File: src/rtl/keypad_pkg.sv
// Shared definitions for the keypad scanner and the display select logic.
//   kp_state_e : scanner FSM states (IDLE / PRESSED / MULTI)
//   ACTIVE_LOW : column selects are driven low to activate a column
//   COL_IDLE   : column bus value with no column selected
//   key_code_f : key code for a (row, column) position = {row, col}
//   col_drive  : column bus value selecting column c
package keypad_pkg;

   typedef enum logic [1:0] {
      IDLE    = 2'd0,
      PRESSED = 2'd1,
      MULTI   = 2'd2
   } kp_state_e;

   localparam bit         ACTIVE_LOW = 1'b1;
   localparam logic [3:0] COL_IDLE   = ACTIVE_LOW ? 4'b1111 : 4'b0000;

   function automatic logic [3:0] key_code_f(input logic [1:0] r, input logic [1:0] c);
      return {r, c};
   endfunction

   function automatic logic [3:0] col_drive(input logic [1:0] c);
      logic [3:0] onehot;
      onehot = 4'b0001 << c;
      return ACTIVE_LOW ? ~onehot : onehot;
   endfunction

endpackage

File: src/rtl/keypad_debounce.sv
// Frame-level debouncer for the keypad matrix.
//   clk, rst_n : clock, synchronous active-low reset
//   frame_end  : high on the last cycle of a scan frame; snap is complete then
//   snap       : full-matrix snapshot of this frame, bit r*4+c = key pressed
//   accept     : high in the frame_end cycle where the snapshot becomes stable
//   snap_out   : the snapshot being accepted (valid with accept)
module keypad_debounce #(
   parameter int unsigned DEBOUNCE = 4
) (
   input  logic        clk,
   input  logic        rst_n,
   input  logic        frame_end,
   input  logic [15:0] snap,
   output logic        accept,
   output logic [15:0] snap_out
);

   localparam int unsigned SW = $clog2(DEBOUNCE + 1);

   logic [SW-1:0] stable_cnt;
   logic [SW-1:0] cnt_d;
   logic [15:0]   prev_snap;
   logic          same;

   always_comb begin
      same = (snap == prev_snap);
      if (same)
         cnt_d = (stable_cnt == SW'(DEBOUNCE)) ? stable_cnt : stable_cnt + SW'(1);
      else
         cnt_d = SW'(1);
      // Accept only on the frame where the count arrives at DEBOUNCE; a
      // saturated, unchanged snapshot is not offered again.
      accept   = frame_end && (cnt_d == SW'(DEBOUNCE)) &&
                 !(same && (stable_cnt == SW'(DEBOUNCE)));
      snap_out = snap;
   end

   always_ff @(posedge clk) begin
      if (!rst_n) begin
         stable_cnt <= '0;
         prev_snap  <= '0;
      end else if (frame_end) begin
         stable_cnt <= cnt_d;
         prev_snap  <= snap;
      end
   end

endmodule

File: src/rtl/keypad_scanner.sv
// 4x4 hex keypad scanner with frame debouncing.
//   clk, rst_n : clock, synchronous active-low reset
//   row        : matrix rows, active-low, asynchronous to clk
//   col        : column drive, active-low, at most one bit low
//   key_code   : code of the last accepted single key (row*4 + col)
//   key_valid  : one-cycle pulse per newly accepted single key
//   key_down   : accepted snapshot holds exactly one key
//   multi_key  : accepted snapshot holds more than one key
module keypad_scanner
   import keypad_pkg::*;
#(
   parameter int unsigned SCAN_DIV = 1024,
   parameter int unsigned DEBOUNCE = 4
) (
   input  logic       clk,
   input  logic       rst_n,
   input  logic [3:0] row,
   output logic [3:0] col,
   output logic [3:0] key_code,
   output logic       key_valid,
   output logic       key_down,
   output logic       multi_key
);

   localparam int unsigned DW = $clog2(SCAN_DIV);

   logic [DW-1:0] dwell;
   logic [1:0]    col_idx;
   logic          scan_en;
   logic [3:0]    row_meta;
   logic [3:0]    row_sync;
   logic [15:0]   work_snap;
   logic [15:0]   frame_snap;
   logic [15:0]   acc_snap;
   logic          last_dwell;
   logic          frame_end;
   logic          accept;

   kp_state_e     state, state_d;
   logic [3:0]    code_d;
   logic          valid_d;
   logic [4:0]    n_keys;
   logic [3:0]    hit_code;

   // scan_en holds the columns idle for the reset cycle(s) so that the first
   // cycle after release starts a full dwell on column 0.
   assign last_dwell = scan_en && (dwell == DW'(SCAN_DIV - 1));
   assign frame_end  = last_dwell && (col_idx == 2'd3);
   assign col        = scan_en ? col_drive(col_idx) : COL_IDLE;

   always_ff @(posedge clk) begin
      if (!rst_n) begin
         row_meta  <= '1;
         row_sync  <= '1;
         scan_en   <= 1'b0;
         dwell     <= '0;
         col_idx   <= '0;
         work_snap <= '0;
      end else begin
         row_meta <= row;
         row_sync <= row_meta;
         scan_en  <= 1'b1;
         if (scan_en) begin
            if (last_dwell) begin
               dwell   <= '0;
               col_idx <= col_idx + 2'd1;
               for (int unsigned r = 0; r < 4; r++)
                  work_snap[{2'(r), col_idx}] <= ~row_sync[r];
            end else begin
               dwell <= dwell + DW'(1);
            end
         end
      end
   end

   // Column 3 is still being sampled at frame end, so merge it in directly.
   always_comb begin
      frame_snap = work_snap;
      for (int unsigned r = 0; r < 4; r++)
         frame_snap[{2'(r), 2'd3}] = ~row_sync[r];
   end

   keypad_debounce #(
      .DEBOUNCE (DEBOUNCE)
   ) u_debounce (
      .clk       (clk),
      .rst_n     (rst_n),
      .frame_end (frame_end),
      .snap      (frame_snap),
      .accept    (accept),
      .snap_out  (acc_snap)
   );

   always_comb begin
      state_d  = state;
      code_d   = key_code;
      valid_d  = 1'b0;
      n_keys   = '0;
      hit_code = '0;
      for (int unsigned i = 0; i < 16; i++) begin
         if (acc_snap[i]) begin
            n_keys   = n_keys + 5'd1;
            hit_code = key_code_f(2'(i >> 2), 2'(i));
         end
      end
      if (accept) begin
         if (n_keys == 5'd0) begin
            state_d = IDLE;
         end else if (n_keys == 5'd1) begin
            if (state != PRESSED || hit_code != key_code) begin
               state_d = PRESSED;
               code_d  = hit_code;
               valid_d = 1'b1;
            end
         end else begin
            state_d = MULTI;
         end
      end
   end

   always_ff @(posedge clk) begin
      if (!rst_n) begin
         state     <= IDLE;
         key_code  <= '0;
         key_valid <= 1'b0;
      end else begin
         state     <= state_d;
         key_code  <= code_d;
         key_valid <= valid_d;
      end
   end

   assign key_down  = (state == PRESSED);
   assign multi_key = (state == MULTI);

endmodule

File: config.mk
export PLATFORM = ihp-sg13g2
export DESIGN_NAME = keypad_scanner
export DESIGN_NICKNAME = d
export VERILOG_FILES = /design/src/rtl/keypad_pkg.sv /design/src/rtl/keypad_debounce.sv /design/src/rtl/keypad_scanner.sv
export SDC_FILE = /design/constraint.sdc
export NUM_CORES = 1
export LEC_CHECK = 0
export BUFFER_PORTS_ARGS = -buffer_cell sg13g2_buf_2
export CAP_MARGIN = 20
export CORE_MARGIN = 20
export CORE_UTILIZATION = 50
export DETAILED_ROUTE_END_ITERATION = 12
export GPL_TIMING_DRIVEN = 0
export PLACE_DENSITY = 0.78
export SLEW_MARGIN = 15
export SYNTH_ARGS = -nofsm -noshare
export SYNTH_HDL_FRONTEND = slang
export SYNTH_SLANG_ARGS = --single-unit
File: constraint.sdc
create_clock -name clk -period 3.3 [get_ports clk]
set_input_delay 0.165 -clock clk [delete_from_list [all_inputs] [get_ports clk]]
set_output_delay 0.165 -clock clk [all_outputs]
set_load 0.02 [all_outputs]
# ---- Yosys cells after proc, flatten, opt, wreduce, memory -nomap -nowiden
# Index checks and enable logic that the tools add are counted.
dict set report totals {
  regBits 63
  in_bits 6
  output_inout_bits 11
  word_cells 126
}
dict set report classes {
  n_addsub 18
  magnitude_cmp 8
  eq_ne 11
  shifts 1
  n_mux 52
  bitwise 9
  reduce_logical 16
}
# cell n
set ops {}
lappend ops {{adder 5 x 1 -> 5 bit (second input constant)} 15}
lappend ops {{2-to-1 mux 5 bit} 15}
lappend ops {{bitwise mux 16 bit} 4}
lappend ops {{2-to-1 mux 4 bit} 15}
lappend ops {{equality test 16 bit} 1}
lappend ops {{adder 10 x 1 -> 10 bit (second input constant)} 1}
lappend ops {{equality test 10 bit (second input constant)} 1}
lappend ops {{< comparator 4 x 5 -> 1 bit (second input constant)} 2}
lappend ops {{2-to-1 mux 10 bit} 1}
lappend ops {{logical AND 1 bit} 9}
lappend ops {{demux 1 bit (select 2 bit)} 4}
lappend ops {{>= comparator 4 x 1 -> 1 bit (second input constant)} 2}
lappend ops {{2-to-1 mux 1 bit} 8}
lappend ops {{NOT 1 bit} 8}
lappend ops {{equality test 3 bit (second input constant)} 2}
lappend ops {{2-to-1 mux 2 bit} 3}
lappend ops {{2-to-1 mux 3 bit} 2}
lappend ops {{equality test 5 x 1 -> 1 bit (second input constant)} 1}
lappend ops {{zero test 5 bit} 1}
lappend ops {{< comparator 2 x 5 -> 1 bit (second input constant)} 1}
lappend ops {{< comparator 3 x 5 -> 1 bit (second input constant)} 1}
lappend ops {{equality test 2 bit (second input constant)} 2}
lappend ops {{inequality test 4 bit} 1}
lappend ops {{NOT 4 bit} 1}
lappend ops {{13 further kinds} 14}

# ---- Logic depth before layout (Yosys ltp)
# Gate-level depths: netlist of run 1.
dict set report logic_depth {
  depth_word 34
  depth_mapped 16
  ltp_nobuf 11
}

# ---- By module
# A second synthesis of run 1 with hierarchy kept.
dict set report hier_totals {
  hier_cells 541
  area_unflattened_um2 7649.2
}
# mod instances cells_per_inst area_per_inst_um2 seq_area_each_um2
set modules_own_cells {}
lappend modules_own_cells {keypad_scanner 1 415 5716.9 1959.6}
lappend modules_own_cells {keypad_debounce 1 126 1932.3 930.8}

# ---- Worst setup path after synthesis of run 1
# OpenSTA, ideal clock, no wires.
dict set report synth_timing {
  path_kind {register to register}
  from {register work_snap[1]}
  to {register key_code[1]}
  t_arrival_ns 2.412
  required_ns 3.178
  setup_slack_ns 0.766
  path_stages_with_launch 15
  synth_period_minus_slack_ns 2.534
  path_cell_list {dfrbpq_1 -> buf_16 -> xor2_1 -> xnor2_1 -> mux2_2 -> nor4_2 -> and4_1 -> buf_8 -> xnor2_1 -> a21o_1 -> and4_1 -> buf_8 -> nand4_1 -> o21ai_1 -> mux2_1}
}
dict set report synth_between {
  elab_chain_len 32
  elab_cells_between_ends 57
  classes_between {add/sub: 14; eq/ne: 4; mux: 31; bitwise: 1; reduce/logical: 7}
}
# element line_no
set synth_lines {}
lappend synth_lines {{start: declaration} keypad_scanner.sv:32} ;# logic [15:0] work_snap;
lappend synth_lines {{start signal: indexed assignment} keypad_scanner.sv:68} ;# work_snap[{2'(r), col_idx}] <= ~row_sync[r];
lappend synth_lines {{2-to-1 mux 5 bit} keypad_scanner.sv:101} ;# if (acc_snap[i]) begin
lappend synth_lines {{adder 5 x 1 -> 5 bit} keypad_scanner.sv:102} ;# n_keys = n_keys + 5'd1;
lappend synth_lines {{2-to-1 mux 5 bit} keypad_scanner.sv:101}
lappend synth_lines {{adder 5 x 1 -> 5 bit} keypad_scanner.sv:102}
lappend synth_lines {{2-to-1 mux 5 bit} keypad_scanner.sv:101}
lappend synth_lines {{adder 5 x 1 -> 5 bit} keypad_scanner.sv:102}
lappend synth_lines {{2-to-1 mux 5 bit} keypad_scanner.sv:101}
lappend synth_lines {{adder 5 x 1 -> 5 bit} keypad_scanner.sv:102}
lappend synth_lines {{(+16 left out)} -}
lappend synth_lines {{2-to-1 mux 5 bit} keypad_scanner.sv:101}
lappend synth_lines {{adder 5 x 1 -> 5 bit} keypad_scanner.sv:102}
lappend synth_lines {{2-to-1 mux 5 bit} keypad_scanner.sv:101}
lappend synth_lines {{adder 5 x 1 -> 5 bit} keypad_scanner.sv:102}
lappend synth_lines {{2-to-1 mux 5 bit} keypad_scanner.sv:101}
lappend synth_lines {{zero test 5 bit} keypad_scanner.sv:107} ;# if (n_keys == 5'd0) begin
lappend synth_lines {{NOT 1 bit (no source line)} -}
lappend synth_lines {{AND reduction 4 bit (no source line) *} -}
lappend synth_lines {{end signal: assignment} keypad_scanner.sv:128} ;# key_code <= code_d;
lappend synth_lines {{end: declaration} keypad_scanner.sv:19} ;# output logic [3:0] key_code,
# Every way passes the cells marked *; elsewhere a longest branch is shown, timed or not.
# A chain may end at the register's enable or synchronous reset.

# ---- Worst setup path in the final report of run 1
dict set report layout_timing {
  from {register work_snap[4]}
  to {register key_code[1]}
}
dict set report layout_between {
  elab_chain_len 26
  elab_cells_between_ends 48
  classes_between {add/sub: 11; eq/ne: 4; mux: 25; bitwise: 1; reduce/logical: 7}
}
# element line_no
set layout_lines {}
lappend layout_lines {{2-to-1 mux 5 bit} keypad_scanner.sv:101}
lappend layout_lines {{adder 5 x 1 -> 5 bit} keypad_scanner.sv:102}
lappend layout_lines {{2-to-1 mux 5 bit} keypad_scanner.sv:101}
lappend layout_lines {{adder 5 x 1 -> 5 bit} keypad_scanner.sv:102}
lappend layout_lines {{2-to-1 mux 5 bit} keypad_scanner.sv:101}
lappend layout_lines {{adder 5 x 1 -> 5 bit} keypad_scanner.sv:102}
lappend layout_lines {{2-to-1 mux 5 bit} keypad_scanner.sv:101}
lappend layout_lines {{adder 5 x 1 -> 5 bit} keypad_scanner.sv:102}
lappend layout_lines {{(+10 left out)} -}
lappend layout_lines {{2-to-1 mux 5 bit} keypad_scanner.sv:101}
lappend layout_lines {{adder 5 x 1 -> 5 bit} keypad_scanner.sv:102}
lappend layout_lines {{2-to-1 mux 5 bit} keypad_scanner.sv:101}
lappend layout_lines {{adder 5 x 1 -> 5 bit} keypad_scanner.sv:102}
lappend layout_lines {{2-to-1 mux 5 bit} keypad_scanner.sv:101}
lappend layout_lines {{zero test 5 bit} keypad_scanner.sv:107}
lappend layout_lines {{NOT 1 bit (no source line)} -}
lappend layout_lines {{AND reduction 4 bit (no source line)} -}
# Parallel ways exist; a longest one is shown, timed or not.

==> results.sh, run 1 <==
export IMPL_cp_max_fo=8
export IMPL_reg2reg_slack_ns=0.32
export IMPL_crit_type="flip-flop to flip-flop"
export IMPL_p_per_area_nw_per_um2=186
export IMPL_insertion_delay_ns=0.33
export IMPL_syn_inst=521
export IMPL_yosys_most_used_dff="dfrbpq_1"
export IMPL_fin_tns_setup_ns=0
export IMPL_p_leak_nw=390
export IMPL_yosys_register_bits=59
export IMPL_ir_worst_vdd_mv=3.69
export IMPL_synth_cell_types=36
export IMPL_vias=3799
export IMPL_grt_antenna_before_repair=0
export IMPL_initialDrtViolationCount=246
export IMPL_hold_class="flip-flop to flip-flop"
export IMPL_cts_tree="done"
export IMPL_grt_pass1_vias=3744
export IMPL_post_route_period_util=0.902
export IMPL_finalWirelength_mm=14.1
export IMPL_drtPass1Iterations=4
export IMPL_floorplan_die_area_um2=26400
export IMPL_slew_viol_final=0
export IMPL_die_w_um=162
export IMPL_timing_fmax_mhz=336
export IMPL_antenna_cells=0
export IMPL_die_h_um=162
export IMPL_drv_cap=0
export IMPL_wl_per_cell_um=21.7
export IMPL_final_core_util=0.613
export IMPL_r2r_start="work_snap[4]"
export IMPL_synth_area_per_cell_um2=14.4
export IMPL_h_tree_depth=4
export IMPL_drive_above_1_share=0.0864
export IMPL_r2r_cells=17
export IMPL_hold_viol_final=0
export IMPL_gp_congestion=0.479
export IMPL_dpl_hpwl_mm=11.1
export IMPL_yosysWarnings=1
export IMPL_grt_ovfl_total=0
export IMPL_ctsHoldBuffers=5
export IMPL_drtAntennaViolNets=0
export IMPL_globalRouteTotalUtil=0.0756
export IMPL_cts_sinks=59
export IMPL_worst_setup_path_end_kind="flip-flop"
export IMPL_period_needed_ns=2.98
export IMPL_cts_root_buf="buf_4"
export IMPL_ios=17
export IMPL_r2r_end="key_code[1]"
export IMPL_initial_utilization=0.525
export IMPL_finalSetupViolations=0
export IMPL_rsz0062_at_grt="false"
export IMPL_cts_buffer_depth=2
export IMPL_clock_skew_ns=0.00890
export IMPL_netlist_area_um2=7500
export IMPL_taps=0
export IMPL_core_um2=14300
export IMPL_holdPathStages=1
export IMPL_crit_arrival_ns=3.19
export IMPL_min_to="row_sync[3]"
export IMPL_ys_seq_area_frac=0.385
export IMPL_grt_pass1_wl_mm=22.9
export IMPL_viasPerCell=5.86
export IMPL_postCtsSetupRepairBufs=0
export IMPL_num_rows=31
export IMPL_violations="fanout limit"
export IMPL_clk_pin_slew_worst_paths_ns=0.03
export IMPL_cts_buffers=17
export IMPL_drv_fanout=1
export IMPL_nNetsFinal=651
export IMPL_areaGrowthSynthToFinish_pct=16.7
export IMPL_tightest_slew_ns=0.342
export IMPL_port_buffers=16
export IMPL_drc=0
export IMPL_min_delay_start="row_meta[3]"
export IMPL_grt_max_degree=17
export IMPL_required_ns=3.51
export IMPL_slew_headroom=0.864
export IMPL_cts_resized=0
export IMPL_status="finished with violations"
export IMPL_crit_path_start_kind="flip-flop"
-- layer usage --
| layer | global-route usage | vias up | wire (um) |
|---|---|---|---|
| Metal5 | 0 | - | 18 |
| Metal4 | 0.00313 | 3 | 793 |
| Metal3 | 0.109 | 126 | 5590 |
| Metal2 | 0.202 | 1669 | 7690 |
| Metal1 | - | 2001 | - |
-- logic make-up after synthesis --
kind of cell | synth area share
xor+xnor | 0.0948
simple gates | 0.283
compound gates | 0.118
flops | 0.385
other cells | 0.000968
mux | 0.0428
buf+inv | 0.0747
-- layout make-up --
class / count / area, um^2
Fill cell: 773 / 5530
Multi-Input combinational cell: 399 / 4040
Sequential cell: 59 / 2890
Buffer: 44 / 461
Tie cell: 59 / 428
Timing Repair Buffer: 47 / 415
Clock buffer: 17 / 392
Inverter: 18 / 99.8
Clock inverter: 5 / 27.2
-- how the worst max path moves through the flow --
stage	startpoint	end	slack (ns)
final	work_snap[4]	key_code[1]	0.32
after global routing	work_snap[4]	key_code[1]	0.10
after CTS	work_snap[4]	key_code[1]	0.34
after detailed placement	work_snap[4]	key_code[1]	0.34
after global placement	work_snap[1]	key_code[1]	0.45
after floorplan	work_snap[1]	key_code[1]	0.77
-- cells in the mapped netlist, types with 7 or more instances --
master    instances  area share
nand2b_1         14       0.017
and4_1            7       0.014
nand2_1          65       0.063
and2_1           20       0.024
xor2_1           18       0.035
nor3_1           15       0.018
nand3_1          15       0.018
o21ai_1          31       0.037
nor2b_1           7      0.0085
a21oi_1          36       0.044
nand4_1          15       0.022
inv_1            17       0.012
a21o_1           10       0.017
buf_1            31       0.030
buf_4             7       0.014
xnor2_1          31       0.060
mux2_1            9       0.022
nor2_1           66       0.064
dfrbpq_1         59        0.39
-- sequential cells by signal (all words and copies together) (netlist names) --
signal,cells
u_debounce.prev_snap,16
work_snap,12
row_sync,4
col_idx,2
key_code,4
row_meta,4
dwell,10
state,2
scan_en,1
key_valid,1
u_debounce.stable_cnt,3
-- power by group --
group | internal (mW) | total [mW] | switching, mW
Clock | 0.369 | 0.574 | 0.205
Combinational | 0.0331 | 0.0823 | 0.0491
Sequential | 0.966 | 0.970 | 0.00378
Total | 1.37 | 1.63 | 0.258
-- per-stage QoR --
step / hold WS [ns] / instances / cell area [um^2] / worst slack, ns / power [mW]
2_1_floorplan: 0.197 / 579 / 7920 / 0.766 / 1.04
5_1_grt: 0.279 / 648 / 8760 / 0.102 / 1.68
3_3_place_gp: 0.254 / 595 / 8070 / 0.451 / 1.05
4_1_cts: 0.263 / 648 / 8760 / 0.337 / 1.64
6_report: 0.262 / 648 / 8760 / 0.325 / 1.63
3_5_place_dp: 0.255 / 621 / 8260 / 0.340 / 1.06
-- cells in the final DEF, fill, tap and decap left out, drive strengths merged, types with 18 or more instances in the layout --
cell type,n
and2,20
inv,23
xnor2,31
dfrbpq,59
buf,103
a21oi,36
nand2,65
xor2,18
nor2,66
tiehi,59
o21ai,31
-- worst max-delay path, stage by stage (launching register included) --
cell	delay [ns]
dfrbpq_1	0.17
buf_4	0.09
buf_1	0.18
xnor2_1	0.14
buf_2	0.10
buf_1	0.16
nor4_1	0.08
mux2_2	0.15
nor4_2	0.15
and4_1	0.19
buf_8	0.09
xnor2_1	0.25
a21o_1	0.19
and4_1	0.19
buf_8	0.09
nand4_1	0.10
o21ai_1	0.31
mux2_1	0.24
No activity file was read; power rests on OpenSTA's default activity.
==> inputs of run 2 (changes only) <==
--- a/config.mk
+++ b/config.mk
@@ -6,7 +6,7 @@
 export NUM_CORES = 1
 export LEC_CHECK = 0
 export BUFFER_PORTS_ARGS = -buffer_cell sg13g2_buf_2
-export CAP_MARGIN = 20
+export CAP_MARGIN = 5
 export CORE_MARGIN = 20
 export CORE_UTILIZATION = 50
 export DETAILED_ROUTE_END_ITERATION = 12
==> constraint.sdc (replaced) <==
create_clock -name clk -period 3.05 [get_ports clk]
set_input_delay 0.1525 -clock clk [delete_from_list [all_inputs] [get_ports clk]]
set_output_delay 0.1525 -clock clk [all_outputs]
set_load 0.02 [all_outputs]
==> run 2 against run 1 <==
- the flow still finishes with violations (fanout limit)
- fmax rose by 6.6%
- combinational power increased by 8.4%
- power rose by 8.2%
- global-route usage stayed put
==> results.sh, run 2 (same netlist as run 1, synthesis figures left out) <==
export IMPL_violations="fanout limit"
export IMPL_dp_worst_setup_slack_ns=0.0898
export IMPL_grt_ovfl_total=0
export IMPL_initial_utilization=0.525
export IMPL_cts_buffers=17
export IMPL_final_common_cell="nor2_1"
export IMPL_ios=17
export IMPL_post_route_period_util=0.915
export IMPL_status="finished with violations"
export IMPL_nFillCells=773
export IMPL_wl_metal2_mm=7.84
export IMPL_crit_chain="buf_4 > buf_1 > xnor2_1 > buf_2 > buf_1 > nor2_1 > o21ai_1 > buf_1 > buf_1 > a21oi_1 > nor4_2 > a221oi_1 > mux2_2 > a22oi_1 > nand4_1 > o21ai_1 > buf_2 > mux2_1"
export IMPL_num_rows=31
export IMPL_finalWirelength_mm=14.2
export IMPL_taps=0
export IMPL_clock_skew_ns=0.00892
export IMPL_rsz0062_at_grt="false"
export IMPL_nNetsFinal=655
export IMPL_timing_fmax_mhz=358
export IMPL_cts_sinks=59
export IMPL_cp_common_cell="buf_1"
export IMPL_grt_pass1_wl_mm=22.9
export IMPL_largest_reg_flops=16
export IMPL_finalSetupViolations=0
export IMPL_areaGrowthSynthToFinish_pct=17.2
export IMPL_dpl_hpwl_mm=11.1
export IMPL_die_h_um=162
export IMPL_tightest_slew_ns=0.334
export IMPL_core_um2=14300
export IMPL_cp_top_family="buffers and inverters"
export IMPL_drc=0
export IMPL_final_cell_mix="66 x nor2_1, 65 x nand2_1, 60 x buf_1"
export IMPL_insertion_delay_ns=0.33
export IMPL_cp_num_buf_inv=7
export IMPL_clk_pin_slew_worst_paths_ns=0.03
export IMPL_drive_above_1_share=0.0874
export IMPL_slew_viol_final=0
export IMPL_hold_viol_final=0
export IMPL_cp_max_fo=8
export IMPL_grt_antenna_before_repair=0
export IMPL_drv_cap=0
export IMPL_required_ns=3.26
export IMPL_h_tree_depth=4
export IMPL_crit_arrival_ns=3.00
export IMPL_wl_per_cell_um=21.8
export IMPL_crit_type="flip-flop to flip-flop"
export IMPL_fin_tns_setup_ns=0
export IMPL_dr_wl_metal4_um=757
export IMPL_gp_congestion=0.479
export IMPL_holdWs_ns=0.262
export IMPL_drtPass1Iterations=4
export IMPL_die_w_um=162
export IMPL_p_leak_nw=388
export IMPL_cts_buffer_depth=2
export IMPL_p_per_area_nw_per_um2=200
export IMPL_drtAntennaViolNets=0
export IMPL_period_needed_ns=2.79
export IMPL_cts_resized=0
export IMPL_floorplan_die_area_um2=26400
export IMPL_grt_max_degree=17
export IMPL_setup_slack_ns=0.260
export IMPL_worst_setup_path_end_kind="flip-flop"
export IMPL_grt_pass1_vias=3744
export IMPL_viasPerCell=5.92
export IMPL_max_stage_delay_ns=0.30
export IMPL_wl_metal3_mm=5.60
export IMPL_globalRouteTotalUtil=0.0756
export IMPL_cts_tree="done"
export IMPL_largestRegisters="u_debounce.prev_snap (16), work_snap (12), dwell (10)"
export IMPL_slew_headroom=0.867
export IMPL_crit_path_start_kind="flip-flop"
export IMPL_initialDrtViolationCount=231
export IMPL_antenna_cells=0
export IMPL_drv_fanout=1
export IMPL_port_buffers=16
export IMPL_top_register="u_debounce.prev_snap"
export IMPL_vias=3863
export IMPL_ir_worst_vdd_mv=3.98
export IMPL_top_layer="Metal4"
export IMPL_hold_class="flip-flop to flip-flop"
export IMPL_cts_root_buf="buf_4"
export IMPL_critPathSlowestCell="nor4_2"
[run 2: cell types whose count changed in the layout (fill, tap and decap cells not counted), sizes merged]
cell  previous run  this run
buf            103       107
[run 2: worst paths after layout]
kind,from,end,slack [ns],cells after the start
worst max-delay path,work_snap[4],key_code[1],0.26,18
worst min-delay path,row_meta[3],row_sync[3],0.26,1
worst max register to register,work_snap[4],key_code[1],0.26,18
worst min register to register,row_meta[3],row_sync[3],0.26,1
[run 2: repair_timing]
item / 4_1_cts / 5_1_grt
setup buffers: 0 / 4
endpoints found under the setup margin: 0 / 4
hold endpoints to repair: 5 / 0
hold buffers: 5 / 0
[run 2: cell type report]
class | instances | area, um^2 | share of cell area
clock inverters | 5 | 27.2 | 0.00310
repair buffers | 51 | 446 | 0.0508
flip-flops and latches | 59 | 2890 | 0.329
plain buffers | 44 | 461 | 0.0524
inverters | 18 | 99.8 | 0.0114
tie cells | 59 | 428 | 0.0487
multi-input cells | 399 | 4040 | 0.460
clock buffers | 17 | 392 | 0.0446
[run 2: stage by stage]
stage / cell area (um^2) / power [mW] / utilization / instances
floorplan: 7920 / 1.12 / - / 579
global placement: 8070 / 1.14 / 0.565 / 595
detailed placement: 8260 / 1.14 / 0.578 / 621
CTS: 8760 / 1.77 / 0.613 / 648
global route: 8790 / 1.82 / 0.615 / 652
finish: 8790 / 1.76 / 0.615 / 652
[run 2: power breakdown]
part | internal, mW | switching, mW
clock | 0.399 | 0.221
combinational | 0.0358 | 0.0533
sequential | 1.05 | 0.00410
[run 2: metal layers]
metal,vias up,GRT usage
Metal4,0,0.00313
Metal1,2008,-
Metal2,1708,0.202
Metal3,147,0.109
Metal5,-,0
==> inputs of run 3 (changes only) <==
--- a/config.mk
+++ b/config.mk
@@ -9,6 +9,7 @@
 export CAP_MARGIN = 5
 export CORE_MARGIN = 20
 export CORE_UTILIZATION = 50
+export CTS_CLUSTER_DIAMETER = 50
 export DETAILED_ROUTE_END_ITERATION = 12
 export GPL_TIMING_DRIVEN = 0
 export PLACE_DENSITY = 0.78
==> constraint.sdc (replaced) <==
create_clock -name clk -period 3.05 [get_ports clk]
set_input_delay 0.305 -clock clk [delete_from_list [all_inputs] [get_ports clk]]
set_output_delay 0.305 -clock clk [all_outputs]
set_load 0.02 [all_outputs]
==> run 3 against run 2 <==
- the flow still finishes with violations (fanout limit)
- worst hold slack worse by 0.19 ns
- setup slack better by 0.0033 ns
- final area down 0.93%
- cell count down 0.77%
- critical path depth unchanged
- power down 0.15%
- combinational power down 4.4%
- via count about the same
- clock-buffer cell count unchanged
- highest routed layer is now Metal5
==> results.sh, run 3 (same netlist as run 1, synthesis figures left out) <==
export IMPL_drive_above_1_share=0.0881
export IMPL_hold_viol_final=0
export IMPL_use_metal2=0.201
export IMPL_largestRegisters="u_debounce.prev_snap (16), work_snap (12), dwell (10)"
export IMPL_clock_skew_ns=0.00999
export IMPL_holdWs_ns=0.0672
export IMPL_wl_metal2_mm=7.83
export IMPL_grt_antenna_before_repair=0
export IMPL_core_um2=14300
export IMPL_final_core_util=0.609
export IMPL_cts_buffer_depth=2
export IMPL_antenna_cells=0
export IMPL_busiest_layer="Metal2"
export IMPL_vias=3861
export IMPL_dp_cells=621
export IMPL_initial_utilization=0.525
export IMPL_cp_max_fo=8
export IMPL_floorplan_die_area_um2=26400
export IMPL_viasPerCell=5.97
export IMPL_p_leak_nw=391
export IMPL_dr_wl_metal4_um=723
export IMPL_drv_fanout=1
export IMPL_nNetsFinal=650
export IMPL_crit_type="flip-flop to flip-flop"
export IMPL_die_h_um=162
export IMPL_timing_fmax_mhz=359
export IMPL_hold_class="primary input to flip-flop"
export IMPL_die_w_um=162
export IMPL_cts_sinks=59
export IMPL_period_needed_ns=2.79
export IMPL_post_route_period_util=0.914
export IMPL_fin_tns_setup_ns=0
export IMPL_port_buffers=16
export IMPL_cts_buffers=17
export IMPL_grt_max_degree=17
export IMPL_drv_cap=0
export IMPL_use_metal4=0.00313
export IMPL_insertion_delay_ns=0.33
export IMPL_final_cell_mix="66 x nor2_1, 65 x nand2_1, 60 x buf_1"
export IMPL_taps=0
export IMPL_dpl_hpwl_mm=11.1
export IMPL_r2r_cells=18
export IMPL_drtAntennaViolNets=0
export IMPL_finalSetupViolations=0
export IMPL_slew_viol_final=0
export IMPL_reg2reg_slack_ns=0.26
export IMPL_num_rows=31
export IMPL_areaGrowthSynthToFinish_pct=16.1
export IMPL_holdPathStages=1
export IMPL_crit_path_start_kind="flip-flop"
export IMPL_worst_setup_path_end_kind="flip-flop"
export IMPL_stdcell_count=647
export IMPL_initialDrtViolationCount=233
export IMPL_grt_ovfl_total=0
export IMPL_wl_per_cell_um=21.8
export IMPL_cts_root_buf="buf_4"
export IMPL_use_metal3=0.109
export IMPL_final_common_cell="nor2_1"
export IMPL_ir_worst_vdd_mv=3.99
export IMPL_drtPass1Iterations=5
export IMPL_p_per_area_nw_per_um2=202
export IMPL_h_tree_depth=4
export IMPL_status="finished with violations"
export IMPL_gp_congestion=0.479
export IMPL_ios=17
export IMPL_crit_arrival_ns=3.00
export IMPL_largest_reg_flops=16
export IMPL_violations="fanout limit"
export IMPL_required_ns=3.26
export IMPL_drc=0
export IMPL_finalWirelength_mm=14.1
export IMPL_globalRouteTotalUtil=0.0754
export IMPL_clk_pin_slew_worst_paths_ns=0.03
export IMPL_cts_tree="done"
export IMPL_wl_metal3_mm=5.53
export IMPL_grt_pass1_wl_mm=22.8
export IMPL_rsz0062_at_grt="false"
export IMPL_grt_pass1_vias=3729
export IMPL_top_register="u_debounce.prev_snap"
export IMPL_slew_headroom=0.871
export IMPL_tightest_slew_ns=0.323
## run 3: cell count changes in the layout (fill, tap and decap cells not counted)
cell           delta
dlygate4sd3_1     -5
## run 3: repair_timing
action,in CTS,in global routing
resized for setup,0,0
setup buffers,0,4
endpoints found under the setup margin,0,4
hold buffers,0,0
## run 3: layout make-up
type                       count  area (um^2)
buffer                        44          461
clock buffer                  17          392
clock inverter                 5         27.2
fill                         782         5580
inverter                      18         99.8
multi-input combinational    399         4040
sequential                    59         2890
tie                           59          428
timing repair buffer          46          365
## run 3: per-layer routing
metal / share of wire / up-vias
Metal1: - / 1999
Metal2: 0.55 / 1701
Metal3: 0.39 / 151
Metal4: 0.051 / 10
Metal5: 0.0029 / -
## run 3: per-stage QoR
step / cell area [um^2] / total power [mW] / setup slack (ns)
6_report: 8710 / 1.76 / 0.263
5_1_grt: 8710 / 1.82 / 0.0213
4_1_cts: 8670 / 1.77 / 0.0874
3_5_place_dp: 8260 / 1.14 / 0.0898
3_3_place_gp: 8070 / 1.14 / 0.201
2_1_floorplan: 7920 / 1.12 / 0.516
## run 3: path summary, 6_finish.rpt
path | startpoint | to
max | work_snap[4] | key_code[1]
min | rst_n | scan_en
max reg2reg | work_snap[4] | key_code[1]
min reg2reg | row_meta[3] | row_sync[3]
## run 3: worst max-delay path, stage by stage (launching register included)
cell and delay, ns:
dfrbpq_1 0.17, buf_4 0.09, buf_1 0.18, xnor2_1 0.14
buf_2 0.10, buf_1 0.16, nor2_1 0.06, o21ai_1 0.11
buf_1 0.12, buf_1 0.16, a21oi_1 0.16, nor4_2 0.30
a221oi_1 0.14, mux2_2 0.17, a22oi_1 0.12, nand4_1 0.11
o21ai_1 0.06, buf_2 0.13, mux2_1 0.18
## run 3: report_power, final
part | total (mW) | internal, mW | switching, mW
combinational | 0.0853 | 0.0324 | 0.0528
sequential | 1.05 | 1.05 | 0.00406
clock | 0.622 | 0.399 | 0.223
total | 1.76 | 1.48 | 0.279
